==> src/rtl/loader_pkg.sv <==
// Shared state type and word/address geometry for the program loader.
// Build option LOADER_CHECKSUM_EN adds the CHECK state for the trailing XOR byte.
package loader_pkg;

   localparam int BYTES_PER_WORD = 4;
   localparam int ADDR_STRIDE    = 4;
   localparam int WORD_W         = BYTES_PER_WORD * 8;

   typedef enum logic [2:0] {
      IDLE,
      RECV,
      WRITE,
`ifdef LOADER_CHECKSUM_EN
      CHECK,
`endif
      FINISH
   } state_e;

endpackage

==> src/rtl/program_loader_if.sv <==
// Byte-stream input and instruction-memory write port of the program loader.
// The loader takes the slave side; the byte source / memory model takes the master side.
interface program_loader_if;

   logic        in_valid;
   logic [7:0]  in_data;
   logic        in_ready;
   logic        initialize;
   logic [31:0] instruction_initialize_data;
   logic [31:0] instruction_initialize_address;

   modport master (
      output in_valid, in_data,
      input  in_ready, initialize, instruction_initialize_data, instruction_initialize_address
   );

   modport slave (
      input  in_valid, in_data,
      output in_ready, initialize, instruction_initialize_data, instruction_initialize_address
   );

endinterface

==> src/rtl/word_assembler.sv <==
// Packs accepted bytes little-endian into a word; word_valid_o flags the byte
// that completes the word (the full word is on word_o from the next cycle).
module word_assembler
   import loader_pkg::*;
(
   input  logic              clk,
   input  logic              rst,
   input  logic              clear_i,
   input  logic              byte_valid_i,
   input  logic [7:0]        byte_i,
   output logic [WORD_W-1:0] word_o,
   output logic              word_valid_o
);

   localparam int CW = $clog2(BYTES_PER_WORD);

   logic [CW-1:0]     cnt_q, cnt_d;
   logic [WORD_W-1:0] shift_q, shift_d;

   always_comb begin
      cnt_d   = cnt_q;
      shift_d = shift_q;
      if (clear_i) begin
         cnt_d   = '0;
         shift_d = '0;
      end else if (byte_valid_i) begin
         cnt_d   = cnt_q + 1'b1;
         // Newest byte enters at the top, so the first byte ends up in [7:0].
         shift_d = {byte_i, shift_q[WORD_W-1:8]};
      end
   end

   always_ff @(posedge clk or posedge rst) begin
      if (rst) begin
         cnt_q   <= '0;
         shift_q <= '0;
      end else begin
         cnt_q   <= cnt_d;
         shift_q <= shift_d;
      end
   end

   assign word_o       = shift_q;
   assign word_valid_o = byte_valid_i && (cnt_q == CW'(BYTES_PER_WORD - 1));

endmodule

==> src/rtl/program_loader.sv <==
// Streams a program byte-wise into CPU instruction memory, holding the CPU in reset meanwhile.
// Build option LOADER_CHECKSUM_EN: verify a trailing XOR byte after the last word.
module program_loader
   import loader_pkg::*;
#(
   parameter int          MAX_WORDS = 64,
   parameter logic [31:0] BASE_ADDR = 32'h0000_0000
) (
   input  logic             clk,
   input  logic             rst,
   input  logic             start_i,
   input  logic [7:0]       load_len_i,
   program_loader_if.slave  bus,
   output logic             cpu_rst_o,
   output logic             busy_o,
   output logic             done_o,
   output logic             error_o
);

   state_e      state_q, state_d;
   logic [31:0] addr_q, addr_d;
   logic [7:0]  cnt_q, cnt_d;
   logic [7:0]  len_q, len_d;
   logic        error_q, error_d;
   logic        cpu_rst_q, cpu_rst_d;
   logic        xfer, asm_clear, word_valid;
   logic [31:0] word;
`ifdef LOADER_CHECKSUM_EN
   logic [7:0]  xor_q, xor_d;
`endif

   assign xfer = bus.in_valid && bus.in_ready;

   word_assembler u_word_assembler (
      .clk          (clk),
      .rst          (rst),
      .clear_i      (asm_clear),
      .byte_valid_i (xfer && (state_q == RECV)),
      .byte_i       (bus.in_data),
      .word_o       (word),
      .word_valid_o (word_valid)
   );

   always_comb begin
      state_d   = state_q;
      addr_d    = addr_q;
      cnt_d     = cnt_q;
      len_d     = len_q;
      error_d   = error_q;
      cpu_rst_d = cpu_rst_q;
      asm_clear = 1'b0;
`ifdef LOADER_CHECKSUM_EN
      xor_d     = xor_q;
`endif
      case (state_q)
         IDLE: begin
            if (start_i) begin
               cpu_rst_d = 1'b1;
               len_d     = load_len_i;
               error_d   = 1'b0;
               asm_clear = 1'b1;
`ifdef LOADER_CHECKSUM_EN
               xor_d     = '0;
`endif
               if (load_len_i == 8'd0) begin
                  state_d = FINISH;
               end else if (int'(load_len_i) > MAX_WORDS) begin
                  error_d = 1'b1;
                  state_d = FINISH;
               end else begin
                  state_d = RECV;
                  cnt_d   = '0;
                  addr_d  = BASE_ADDR;
               end
            end
         end
         RECV: begin
            if (xfer) begin
`ifdef LOADER_CHECKSUM_EN
               xor_d = xor_q ^ bus.in_data;
`endif
               if (word_valid) state_d = WRITE;
            end
         end
         WRITE: begin
            addr_d = addr_q + 32'(ADDR_STRIDE);
            cnt_d  = cnt_q + 8'd1;
            if (cnt_q + 8'd1 == len_q) begin
`ifdef LOADER_CHECKSUM_EN
               state_d = CHECK;
`else
               state_d = FINISH;
`endif
            end else begin
               state_d = RECV;
            end
         end
`ifdef LOADER_CHECKSUM_EN
         CHECK: begin
            if (xfer) begin
               if (bus.in_data != xor_q) error_d = 1'b1;
               state_d = FINISH;
            end
         end
`endif
         FINISH: begin
            // A failed load keeps the CPU parked in reset.
            cpu_rst_d = error_q;
            state_d   = IDLE;
         end
         default: state_d = IDLE;
      endcase
   end

   always_ff @(posedge clk or posedge rst) begin
      if (rst) begin
         state_q   <= IDLE;
         addr_q    <= '0;
         cnt_q     <= '0;
         len_q     <= '0;
         error_q   <= 1'b0;
         cpu_rst_q <= 1'b1;
`ifdef LOADER_CHECKSUM_EN
         xor_q     <= '0;
`endif
      end else begin
         state_q   <= state_d;
         addr_q    <= addr_d;
         cnt_q     <= cnt_d;
         len_q     <= len_d;
         error_q   <= error_d;
         cpu_rst_q <= cpu_rst_d;
`ifdef LOADER_CHECKSUM_EN
         xor_q     <= xor_d;
`endif
      end
   end

   always_comb begin
      bus.in_ready = (state_q == RECV);
`ifdef LOADER_CHECKSUM_EN
      if (state_q == CHECK) bus.in_ready = 1'b1;
`endif
   end

   assign bus.initialize                     = (state_q == WRITE);
   assign bus.instruction_initialize_data    = word;
   assign bus.instruction_initialize_address = addr_q;
   assign busy_o    = (state_q != IDLE) && (state_q != FINISH);
   assign done_o    = (state_q == FINISH);
   assign error_o   = error_q;
   assign cpu_rst_o = cpu_rst_q;

endmodule

==> src/flat_wrapper.sv <==
// flat-port wrapper written by rule: the top's interface ports become plain ports
module program_loader_flat import loader_pkg::*;
#(
   parameter int          MAX_WORDS = 64,
   parameter logic [31:0] BASE_ADDR = 32'h0000_0000
)
  (clk, rst, start_i, load_len_i, cpu_rst_o, busy_o, done_o, error_o, bus_in_valid, bus_in_data, bus_in_ready, bus_initialize, bus_instruction_initialize_data, bus_instruction_initialize_address);
  program_loader_if bus_i ();
  input  logic clk;
  input  logic rst;
  input  logic start_i;
  input  logic [7:0] load_len_i;
  output logic cpu_rst_o;
  output logic busy_o;
  output logic done_o;
  output logic error_o;
  input wire logic [$bits(bus_i.in_valid)-1:0] bus_in_valid;
  input wire logic [$bits(bus_i.in_data)-1:0] bus_in_data;
  output wire logic [$bits(bus_i.in_ready)-1:0] bus_in_ready;
  output wire logic [$bits(bus_i.initialize)-1:0] bus_initialize;
  output wire logic [$bits(bus_i.instruction_initialize_data)-1:0] bus_instruction_initialize_data;
  output wire logic [$bits(bus_i.instruction_initialize_address)-1:0] bus_instruction_initialize_address;
  assign bus_i.in_valid = bus_in_valid;
  assign bus_i.in_data = bus_in_data;
  assign bus_in_ready = bus_i.in_ready;
  assign bus_initialize = bus_i.initialize;
  assign bus_instruction_initialize_data = bus_i.instruction_initialize_data;
  assign bus_instruction_initialize_address = bus_i.instruction_initialize_address;
  program_loader #(.MAX_WORDS(MAX_WORDS), .BASE_ADDR(BASE_ADDR)) u_core (.clk(clk), .rst(rst), .start_i(start_i), .load_len_i(load_len_i), .bus(bus_i), .cpu_rst_o(cpu_rst_o), .busy_o(busy_o), .done_o(done_o), .error_o(error_o));
endmodule
==> config.mk <==
export PLATFORM = asap7
export DESIGN_NAME = program_loader_flat
export DESIGN_NICKNAME = d
export VERILOG_FILES = /design/src/rtl/loader_pkg.sv /design/src/rtl/program_loader_if.sv /design/src/rtl/word_assembler.sv /design/src/rtl/program_loader.sv /design/src/flat_wrapper.sv
export SDC_FILE = /design/constraint.sdc
export NUM_CORES = 1
export LEC_CHECK = 0
export BUFFER_PORTS_ARGS = -buffer_cell BUFx2_ASAP7_75t_R
export CAP_MARGIN = 20
export CORE_MARGIN = 2.5
export CORE_UTILIZATION = 40
export CORNER = TC
export DETAILED_ROUTE_END_ITERATION = 12
export SLEW_MARGIN = 20
export SYNTH_ARGS = -nofsm -noshare
export SYNTH_HDL_FRONTEND = slang
export SYNTH_SLANG_ARGS = --single-unit
==> constraint.sdc <==
# times in ps, capacitances in fF
create_clock -name clk -period 940 [get_ports clk]
set_input_delay 47 -clock clk [delete_from_list [all_inputs] [get_ports clk]]
set_output_delay 47 -clock clk [all_outputs]
set_load 0.5 [all_outputs]
# Yosys cells after proc, flatten, opt, wreduce, memory -nomap -nowiden
# Index checks and enable logic that the tools add are counted.
# op_classes
n_bitwise	0
n_div	0
multipliers	0
reduce_logical	14
magnitude_cmp	1
n_addsub	3
n_mux	25
n_shift	0
eq_ne	11
# ops
cell	n
32-bit 2-to-1 mux	5
32-bit case mux with 2 select lines	1
32-bit by 3-bit adder with 32-bit output (second input constant)	1
8-bit 2-to-1 mux	3
8-bit case mux with 2 select lines	1
3-bit 2-to-1 mux	4
2-bit != test (second input constant)	5
3-bit case mux with 3 select lines	1
8-bit by 1-bit adder with 8-bit output (second input constant)	1
8-bit equality test	1
8-bit by 7-bit > comparator with 1-bit output (second input constant)	1
8-bit zero test	1
2-bit 2-to-1 mux	4
3-bit by 2-bit equality test with 1-bit output (second input constant)	2
2-bit nonzero test	3
1-bit 2-to-1 mux	5
1-bit logical AND	4
2-bit AND reduction	2
4-bit AND reduction	1
3-bit by 1-bit equality test with 1-bit output (second input constant)	1
3-bit zero test	1
3-bit by 2-bit != test with 1-bit output (second input constant)	1
3-bit AND reduction	1
3-bit nonzero test	1
other kinds (3)	3
# totals
elab_cells	62
romBits	0
regBits	87
ram_bits	0
output_inout_bits	70
input_bits	20
n_memories	0
latch_bits	0

# Longest topological paths before layout
# Gate-level depths: netlist (run 1).
# depth
depth_word	7
ltp_mapped	8
ltp_nobuf	7

# Cells and area by module
# A second synthesis (run 1) with hierarchy kept.
# hier_totals
hier_cells	472
area_unflattened_um2	68.468
# modules_own_cells
module	n_inst	area_each_um2	cells_per_inst	seq_area_each_um2
program_loader	1	45.081	323	18.954
word_assembler	1	23.386	149	12.889

# Worst setup path after synthesis (run 1)
# Ideal clock, no wire load.
# synth_path
path_kind	reg-to-reg
start	register u_core.addr_q[6] (netlist: u_core.bus.instruction_initialize_address[6])
end	register u_core.addr_q[31] (netlist: u_core.bus.instruction_initialize_address[31])
path_buffers	1
required_time_ps	931.6
setup_time_ps	8.4
path_stages_with_launch	8
arrival_ps	353.8
period_less_slack_ps	362.2
setup_slack_ps	577.8
cell_sequence	DFFASRHQNx1 > OR5x1 > OR4x1 > OR4x2 > OR3x1 > BUFx6f > OR3x1 > AO21x2
# synth_via
elab_chain_cells	2
# synth_lines
element	line_no	rtl
start, declared	program_loader.sv:21	logic [31:0] addr_q, addr_d;
start signal, assigned	program_loader.sv:128	addr_q <= addr_d;
32-bit by 3-bit adder with 32-bit output	program_loader.sv:86	addr_d = addr_q + 32'(ADDR_STRIDE);
32-bit case mux with 2 select lines	program_loader.sv:55	case (state_q)
# Every way passes these cells.
# A chain may end at the register's enable or synchronous reset.

# Final worst setup path (run 1)
# layout_path
start	register u_core.state_q[1]
end	output busy_o
# layout_via
elab_chain_cells	2
word_cells_on_any_way	3
classes_between	eq/ne: 1; reduce/logical: 2
# layout_lines
element	line_no	rtl
start, declared	program_loader.sv:20	state_e state_q, state_d;
start signal, assigned	program_loader.sv:127	state_q <= state_d;
3-bit by 2-bit != test with 1-bit output or 3-bit nonzero test (tied branches)	program_loader.sv:149	assign busy_o = (state_q != IDLE) && (state_q != FINISH);
1-bit logical AND (*)	program_loader.sv:149	
end, declared	flat_wrapper.sv:14	output logic busy_o;
# Every way passes the cells marked *; elsewhere a longest branch is shown, timed or not.

==> results.py, run 1 <==
metrics = {
    "logic_synthesis": {
        "async_flop_share_pct": 100,
        "ys_seq_elements": 84,
        "yosys_warnings": 1,
        "synth-seq-area-share_pct": 52.4,
        "post_synth_num_cell_types": 30,
        "synthCells": 413,
        "synth_area_um2": 60.8,
        "avgSynthCellArea_um2": 0.147,
        "ys.flop_type": "DFFASRHQNx1",
    },
    "die": {
        "die_area_um2": 300,
        "rows": 44,
        "dieHeight_um": 17.3,
        "core_area_um2": 146,
        "ios": 90,
        "initial_utilization_pct": 41.7,
        "die_x_um": 17.3,
    },
    "final_layout": {
        "diodes": 0,
        "drive_gt1_share_pct": 29.4,
        "n_fill_cell": 795,
        "regArea_um2": 31.8,
        "final-instance-count-excl-fill": 679,
        "multi_input_area_um2": 23.3,
        "layout.nets": 606,
        "area_delta_synth_final_pct": 23.0,
    },
    "timing": {
        "rsz0062_at_grt": "false",
        "period_needed_ps": 410,
        "skew_ps": 4.67,
        "max_freq_ghz": 2.44,
        "finalHoldViolCount": 0,
        "setup_viol": 0,
        "finalSetupTns_ps": 0,
        "worst_pin_slew_ps": 200,
        "drv_slew": 0,
        "fin_crit_sh_pct": 43.6,
        "slew_headroom_pct": 37.6,
    },
    "grt": {
        "grt_pass1_vias": 3931,
        "grt_pass1_wl_um": 2090,
        "overflow": 0,
        "grt_usage_pct": 5.39,
        "grt_max_degree": 48,
    },
    "worst_setup_path": {
        "crit_path_max_fanout": 9,
        "crit_path_start": "u_core.state_q[1]",
        "end_kind": "primary output",
        "required_ps": 893,
        "critPathKind": "register to primary output",
        "arrival_ps": 363,
        "r2r-start": "u_core.bus.instruction_initialize_address[5]",
        "start_kind": "register",
    },
    "outcome": {
        "status": "completed",
    },
    "power_and_ir_drop": {
        "power_leakage_uw": 0.0505,
        "ir_worst_vdd_mv": 1.26,
        "pwr_density_cell_mw_per_mm2": 5180,
    },
    "clock_tree": {
        "insertion_delay_ps": 66,
        "clkSinkCount": 84,
        "htree_levels": 3,
        "cts_made_buffers": 9,
        "clk_pin_slew_ps": 30,
        "cts_tree": "built",
        "cts_resized": 0,
        "clockBufferDepth": 2,
        "clock_tree.root_cell": "BUFx4",
    },
    "detailed_routing": {
        "routed_via_density": 6.47,
        "remaining_drc_errors": 0,
        "vias": 4396,
        "drt.antenna.violating_nets": 0,
        "wirelength_um": 1350,
        "wl_m4_um": 116,
        "m3WireLength_um": 659,
        "detail_route.wl_per_cell_um": 1.99,
        "dr.pass1.iters": 3,
        "wl_m2_um": 511,
        "first_iter_violations": 122,
    },
    "placement": {
        "post-place-cells": 648,
        "dpl.hpwl_um": 980,
        "gp_congestion": 0.525,
        "port_buffers": 87,
    },
    "run": {
        "cap_violations": 0,
    },
    "hold_path": {
        "min_path_type": "input pin to asynchronous set/reset pin",
    },
}
## registers in the layout, indices dropped and copies added, names as in the netlist
| signal | flops |
|---|---|
| u_core.u_word_assembler.word_o | 32 |
| u_core.bus.instruction_initialize_address | 30 |
| u_core.cnt_q | 8 |
| u_core.len_q | 8 |
| u_core.state_q | 2 |
| u_core.u_word_assembler.cnt_q | 2 |
| u_core.cpu_rst_o | 1 |
| u_core.error_o | 1 |
## timing repair
| action | 4_1_cts | 5_1_grt |
|---|---|---|
| hold buffers | 14 | 1 |
| hold endpoints to repair | 14 | 1 |
| setup buffers | 0 | 0 |
## worst max-delay path: stages (launching register included)
cell and delay (ps):
DFFASRHQNx1 89, INVx1 44, NAND2x1 54, INVx1 51, OR2x2 35, BUFx2 20
## where the power goes
part           internal (uW)  switching (uW)  leakage [uW]  total, uW
registers                131            24.0        0.0130        155
logic                   81.1            83.2        0.0353        164
clock network           25.3            42.3       0.00216       67.6
## layout by cell type (no fill, tap or decap), drive strengths merged, types with 16 or more instances in the layout
cell type	count
DFFASRHQN	84
AO21	18
BUF	113
AO32	35
AND3	19
TIEHI	84
OAI21	17
OR3	23
INV	86
XNOR2	16
## final timing paths
path                       slack, ps  cells past startpoint                                            end
hold / removal                    14                      2  u_core.bus.instruction_initialize_address[27]
min in group clk                  16                      3             u_core.u_word_assembler.word_o[26]
setup reg to reg                 532                      6  u_core.bus.instruction_initialize_address[31]
max in group asynchronous        749                      3                               u_core.cpu_rst_o
hold reg to reg                   63                      1   u_core.bus.instruction_initialize_address[9]
setup / recovery                 530                      5                                         busy_o
## routing by layer
layer | share of wire (%) | track usage [%] | up-vias
M4 | 8.6 | 1.98 | 61
M6 | 0 | 0 | 0
M1 | - | - | 1653
M3 | 49 | 10.7 | 224
M7 | 0 | 0 | -
M2 | 38 | 11.5 | 2458
M5 | 4.6 | 2.07 | 0
## area by class of cell
cell class,count,area share [%]
Inverter,82,4.82
Clock inverter,6,1.44
Multi-Input combinational cell,220,31.2
Tie cell,86,5.03
Timing Repair Buffer,103,10.1
Tap cell,88,3.43
Clock buffer,10,1.46
Sequential cell,84,42.6
## cell usage after synthesis, types with 14 or more instances
| cell type | count | share of area (%) |
|---|---|---|
| AND3x1 | 19 | 2.7 |
| AO21x1 | 17 | 2.4 |
| AO32x1 | 35 | 6.7 |
| BUFx2 | 23 | 2.8 |
| DFFASRHQNx1 | 84 | 52 |
| INVx1 | 82 | 5.9 |
| NAND2x1 | 14 | 2.0 |
| OAI21x1 | 17 | 3.3 |
| OR3x1 | 23 | 3.3 |
| XNOR2x2 | 16 | 4.2 |
## cell families (layout without fill, tap and decap cells)
logic type      count (synthesis)  count (layout)  share of synthesized area [%]
compound gates                 92              92                           16.7
xor+xnor                       19              19                           5.01
buf+inv                       107             201                           9.14
flops                          84              84                           52.4
other cells                     2              86                          0.144
simple gates                  109             109                           16.6
## through the flow
step | setup slack, ps | utilization [%] | instance area (um^2) | power [uW] | hold WS [ps]
global placement | 542 | 49.1 | 71.5 | 323 | 62.8
detailed placement | 537 | 49.1 | 71.5 | 324 | 64.0
floorplan | 572 | - | 64.5 | 282 | 57.1
CTS | 526 | 51.3 | 74.7 | 392 | 0.667
global route | 511 | 51.3 | 74.8 | 406 | 10.7
finish | 530 | 51.3 | 74.8 | 387 | 13.9
Power figures use the tool's default switching activity.
==> run 2: changes to the inputs <==
Settings changed: ABC_AREA set to 1.
Clock period 940 ps to 330 ps, I/O delays scaled along.
==> run 2 against run 1 <==
  * Count of clock-buffer cells in the layout down 1
  * Via count grew 18%
  * First-iteration DRC count grew 14%
  * Clock skew is 0.52 ps higher
  * Final area increased by 19%
  * Global-route usage increased by 0.50 points
  * Cell count rose by 22%
  * Routed wire length rose by 17%
  * Sequential share of layout area fell by 6.7 points
  * Largest cell class unchanged
==> results.py, run 2 <==
metrics = {
    "detailed_routing": {
        "drt.antenna.violating_nets": 0,
        "wirelength_um": 1580,
        "routed_via_density": 6.27,
        "remaining_drc_errors": 0,
        "first_iter_violations": 139,
        "vias": 5179,
        "dr.pass1.iters": 4,
        "detail_route.wl_per_cell_um": 1.92,
    },
    "clock_tree": {
        "clk_pin_slew_ps": 32,
        "clock_tree.root_cell": "BUFx4",
        "cts_tree": "built",
        "clkSinkCount": 84,
        "htree_levels": 3,
        "insertion_delay_ps": 68,
        "clockBufferDepth": 2,
        "cts_made_buffers": 9,
    },
    "grt": {
        "grt_max_degree": 35,
        "grt_pass1_vias": 4909,
        "grt_usage_pct": 5.88,
        "overflow": 0,
        "grt_pass1_wl_um": 2500,
    },
    "power_and_ir_drop": {
        "switching_share_pct": 41.9,
        "power_leakage_uw": 0.0627,
        "ir_worst_vdd_mv": 4.23,
        "pwr-share-clk_pct": 17.0,
        "p_seq_share_pct": 35.2,
        "p_sw_uw": 497,
        "p_int_uw": 691,
        "pwr-share-comb_pct": 47.9,
        "pwr_density_cell_mw_per_mm2": 13400,
    },
    "final_layout": {
        "final_cell_mix": "BUFx2 (139), INVx1 (92), DFFASRHQNx1 (84), TIEHIx1 (84), OAI21x1 (58)",
        "layout.nets": 745,
        "diodes": 0,
        "final_common_cell": "BUFx2",
        "drive_gt1_share_pct": 30.3,
        "largest_reg_flops": 32,
        "area_delta_synth_final_pct": 27.1,
    },
    "logic_synthesis": {
        "ys_seq_elements": 84,
        "async_flop_share_pct": 100,
        "synth_area_um2": 69.8,
        "yosys-top-cells-area": "DFFASRHQNx1 (46%), OAI21x1 (9.7%), INVx1 (5.8%), NOR2x1 (5.5%), AO32x1 (5.3%)",
        "yosys_warnings": 1,
        "synthCells": 497,
        "synth_top_area_cell": "DFFASRHQNx1",
        "ys.flop_type": "DFFASRHQNx1",
        "yosysTopAreaCellShare_pct": 45.6,
        "synth_common_cells": "INVx1 (93), DFFASRHQNx1 (84), OAI21x1 (58)",
        "post_synth_num_cell_types": 27,
        "synth-seq-area-share_pct": 45.6,
        "avgSynthCellArea_um2": 0.140,
        "synth.most_common_cell": "INVx1",
    },
    "timing": {
        "rsz0062_at_grt": "false",
        "fin_crit_sh_pct": 94.7,
        "drv_slew": 0,
        "finalSetupTns_ps": 0,
        "holdWs_ps": 3.42,
        "worst_pin_slew_ps": 104,
        "period_needed_ps": 313,
        "setup_viol": 0,
        "slew_headroom_pct": 67.5,
        "max_freq_ghz": 3.20,
        "skew_ps": 5.20,
        "finalHoldViolCount": 0,
    },
    "die": {
        "dieHeight_um": 18.2,
        "die_area_um2": 331,
        "die_x_um": 18.2,
        "ios": 90,
        "core_area_um2": 170,
        "rows": 48,
        "initial_utilization_pct": 41.0,
    },
    "worst_setup_path": {
        "end_kind": "primary output",
        "arrival_ps": 296,
        "crit_path_max_fanout": 26,
        "required_ps": 314,
        "critPathKind": "register to primary output",
        "start_kind": "register",
    },
    "placement": {
        "gp_congestion": 0.543,
        "port_buffers": 87,
        "dpl.hpwl_um": 1190,
    },
    "outcome": {
        "status": "completed",
    },
    "run": {
        "cap_violations": 0,
    },
    "hold_path": {
        "min_path_type": "input pin to register",
    },
}
run 2: logic make-up (layout without fill, tap and decap cells):
| logic type | count (synthesis) | after routing | share of synthesized area, % |
|---|---|---|---|
| other | 2 | 86 | 0.125 |
| buffers and inverters | 117 | 266 | 8.71 |
| XOR/XNOR | 22 | 22 | 5.06 |
| flip-flops | 84 | 84 | 45.6 |
| AND/OR/NAND/NOR | 146 | 146 | 20.2 |
| AO/OA/AOI/OAI | 126 | 126 | 20.2 |
run 2: layout make-up:
cell class | instances | area (um^2)
timing repair buffer | 157 | 11.8
tie | 86 | 3.76
multi-input combinational | 294 | 31.8
inverter | 93 | 4.08
sequential | 84 | 31.8
clock buffer | 9 | 0.919
clock inverter | 7 | 1.71
tap | 96 | 2.80
fill | 948 | 81.4
run 2: critical path, stage by stage (launching register included):
cell	delay, ps
DFFASRHQNx1	81
NOR2x2	40
BUFx6f	46
OR2x2	33
BUFx2	18
run 2: final timing paths:
path                                                                    from                                            end  slack (ps)  cells after the start
worst max register to register  u_core.bus.instruction_initialize_address[3]  u_core.bus.instruction_initialize_address[26]          19                      9
worst min register to register                                u_core.error_o                                 u_core.error_o          55                      1
worst min-delay path                                           load_len_i[6]                                 u_core.error_o           3                      5
min in group asynchronous                                                rst                               u_core.cpu_rst_o          16                      6
worst max-delay path                                       u_core.state_q[1]                                         busy_o          17                      4
max in group asynchronous                                                rst   u_core.bus.instruction_initialize_address[4]         235                      7
run 2: metrics by stage:
stage / cell area [um^2] / utilization (%) / instances / setup slack [ps] / total power, uW
finish: 88.7 / 52.2 / 826 / 17.4 / 1190
global route: 88.7 / 52.2 / 826 / 2.06 / 1250
CTS: 88.4 / 52.0 / 822 / 5.43 / 1200
detailed placement: 82.1 / 48.3 / 756 / 19.9 / 965
global placement: 82.1 / 48.3 / 756 / 28.9 / 956
floorplan: 73.5 / - / 581 / 36.6 / 819
run 2: power by group through the flow:
stage / logic, uW / clock network (uW) / registers (uW)
after floorplan: 398 / 0 / 422
after global placement: 529 / 0 / 427
after detailed placement: 536 / 0 / 429
after CTS: 572 / 205 / 420
after global routing: 607 / 215 / 424
final: 569 / 202 / 418
run 2: what timing repair did:
action	in CTS	in global routing
hold endpoints to repair	35	2
hold buffers	50	2
setup buffers	0	2
resized for setup	0	0
endpoints found under the setup margin	0	1
run 2: per-layer routing:
| metal | GRT usage [%] | part of all wire, % | wire [um] | vias to the layer above |
|---|---|---|---|---|
| M3 | 12.7 | 53 | 832 | 235 |
| M6 | 0 | 0 | 0 | 0 |
| M5 | 1.82 | 4.6 | 73 | 2 |
| M1 | - | - | - | 1987 |
| M7 | 0 | 0 | 0 | - |
| M2 | 12.2 | 36 | 564 | 2884 |
| M4 | 1.73 | 7.1 | 112 | 71 |
==> run 3: changes to the inputs <==
--- a/config.mk
+++ b/config.mk
@@ -9,5 +9,5 @@
 export BUFFER_PORTS_ARGS = -buffer_cell BUFx2_ASAP7_75t_R
 export CAP_MARGIN = 20
-export CORE_MARGIN = 2.5
+export CORE_MARGIN = 2
 export CORE_UTILIZATION = 40
 export CORNER = TC
==> constraint.sdc (replaced) <==
# times in ps, capacitances in fF
create_clock -name clk -period 330 [get_ports clk]
set_input_delay 33 -clock clk [delete_from_list [all_inputs] [get_ports clk]]
set_output_delay 33 -clock clk [all_outputs]
set_load 0.5 [all_outputs]
==> run 3 against run 2 <==
  * Via count down 1.3%
  * Final area decreased by 1.8%
  * Setup slack better by 3.0 ps
  * Sequential power hardly changed
  * Critical path depth is the same
  * Worst hold slack improved by 3.9 ps
  * Register-to-register slack improved by 2 ps
  * Sequential cell count unchanged
  * Cell count shrank 2.2%
==> results.py, run 3 (same netlist as run 2, synthesis figures left out) <==
metrics = {
    "detailed_routing": {
        "remaining_drc_errors": 0,
        "dr.pass1.iters": 4,
        "wirelength_um": 1540,
        "wl_m4_um": 91,
        "detail_route.wl_per_cell_um": 1.90,
        "drt.antenna.violating_nets": 0,
        "vias": 5112,
        "routed_via_density": 6.33,
        "wl_m2_um": 587,
        "first_iter_violations": 96,
        "m3WireLength_um": 794,
    },
    "final_layout": {
        "largest_reg_flops": 32,
        "n_fill_cell": 920,
        "fin_area_um2": 87.1,
        "diodes": 0,
        "drive_gt1_share_pct": 28.5,
        "final-instance-count-excl-fill": 808,
        "final_common_cell": "BUFx2",
        "final_cell_mix": "BUFx2 (121), INVx1 (92), DFFASRHQNx1 (84), TIEHIx1 (84), OAI21x1 (58)",
        "area_delta_synth_final_pct": 24.8,
        "layout.nets": 727,
    },
    "worst_setup_path": {
        "crit_path_max_fanout": 34,
        "r2r_end": "u_core.bus.instruction_initialize_address[26]",
        "end_kind": "primary output",
        "crit_path_start": "u_core.state_q[1]",
        "rrSetupSlack_ps": 21,
        "r2r-start": "u_core.bus.instruction_initialize_address[3]",
        "start_kind": "register",
        "arrival_ps": 277,
        "required_ps": 297,
        "critPathKind": "register to primary output",
        "worstRegToRegCells": 9,
    },
    "die": {
        "die_area_um2": 296,
        "dieHeight_um": 17.2,
        "core_area_um2": 170,
        "initial_utilization_pct": 41.0,
        "die_x_um": 17.2,
        "ios": 90,
        "rows": 48,
    },
    "power_and_ir_drop": {
        "power_leakage_uw": 0.0616,
        "pwr-share-clk_pct": 16.7,
        "ir_worst_vdd_mv": 4.39,
        "pwr_density_cell_mw_per_mm2": 13300,
        "p_int_uw": 677,
        "p_sw_uw": 480,
        "switching_share_pct": 41.5,
        "pwr-share-comb_pct": 47.1,
        "p_seq_share_pct": 36.2,
    },
    "timing": {
        "rsz0062_at_grt": "false",
        "drv_slew": 0,
        "fin_crit_sh_pct": 93.8,
        "worst_pin_slew_ps": 101,
        "skew_ps": 5.69,
        "slew_headroom_pct": 68.5,
        "holdWs_ps": 7.33,
        "period_needed_ps": 310,
        "setup_viol": 0,
        "setup_ws_ps": 20.3,
        "finalHoldViolCount": 0,
        "finalSetupTns_ps": 0,
        "max_freq_ghz": 3.23,
    },
    "clock_tree": {
        "clockBufferDepth": 2,
        "cts_tree": "built",
        "clk_pin_slew_ps": 29,
        "cts_made_buffers": 9,
        "ctsHoldBuffers": 31,
        "clkSinkCount": 84,
        "cts_setup_buffers": 0,
        "htree_levels": 3,
        "cts_resized": 0,
        "insertion_delay_ps": 68,
        "clock_tree.root_cell": "BUFx4",
    },
    "hold_path": {
        "min_path_cells": 3,
        "min_path_type": "input pin to register",
        "hold_path_startpoint": "load_len_i[7]",
        "holdPathEnd": "u_core.len_q[7]",
    },
    "placement": {
        "post-place-cells": 758,
        "dpl_cell_area_um2": 82.4,
        "dpl.hpwl_um": 1170,
        "place_ws_ps": 24.1,
        "gp_congestion": 0.556,
        "port_buffers": 87,
    },
    "grt": {
        "overflow": 0,
        "grt_usage_pct": 6.29,
        "grt_pass1_wl_um": 2470,
        "grt_max_degree": 37,
        "grt_pass1_vias": 4895,
    },
    "run": {
        "cap_violations": 0,
    },
    "outcome": {
        "status": "completed",
    },
}
## run 3: how the worst max path moves through the flow
stage	to	depth (start not counted)	slack, ps
final	busy_o	4	20
after global routing	busy_o	4	5
after CTS	busy_o	4	9
after detailed placement	u_core.bus.instruction_initialize_address[26]	9	24
after global placement	u_core.bus.instruction_initialize_address[26]	9	30
after floorplan	u_core.bus.instruction_initialize_address[23]	9	37
## run 3: power by group through the flow
stage / Clock (uW) / Sequential [uW] / Combinational, uW
6_report: 193 / 419 / 545
5_1_grt: 207 / 424 / 580
4_1_cts: 198 / 420 / 553
3_5_place_dp: 0 / 429 / 540
3_3_place_gp: 0 / 427 / 533
2_1_floorplan: 0 / 422 / 398
## run 3: worst max-delay path: stages, from the launching register on
cell,delay [ps]
DFFASRHQNx1,88
NOR2x2,22
BUFx6f,42
OR2x2,36
BUFx2,18
## run 3: area by class of cell
cell class	count	area, um^2	share of cell area (%)
tie cells	86	3.76	4.32
clock inverters	6	1.09	1.26
flip-flops and latches	84	31.8	36.6
repair buffers	139	10.6	12.2
inverters	93	4.08	4.69
clock buffers	10	1.09	1.26
well taps	96	2.80	3.22
multi-input cells	294	31.8	36.5
## run 3: per-stage QoR
step / utilization (%) / power (uW)
finish: 51.2 / 1160
detailed placement: 48.5 / 968
global route: 51.2 / 1210
global placement: 48.5 / 959
CTS: 51.1 / 1170
floorplan: - / 819
## run 3: layer usage
layer / share of wire (%) / GRT usage [%] / vias to the layer above
M7: 0 / 0 / -
M6: 0 / 0 / 0
M5: 4.1 / 2.21 / 0
M4: 5.9 / 1.75 / 75
M3: 52 / 13.3 / 227
M2: 38 / 13.2 / 2859
M1: - / - / 1951
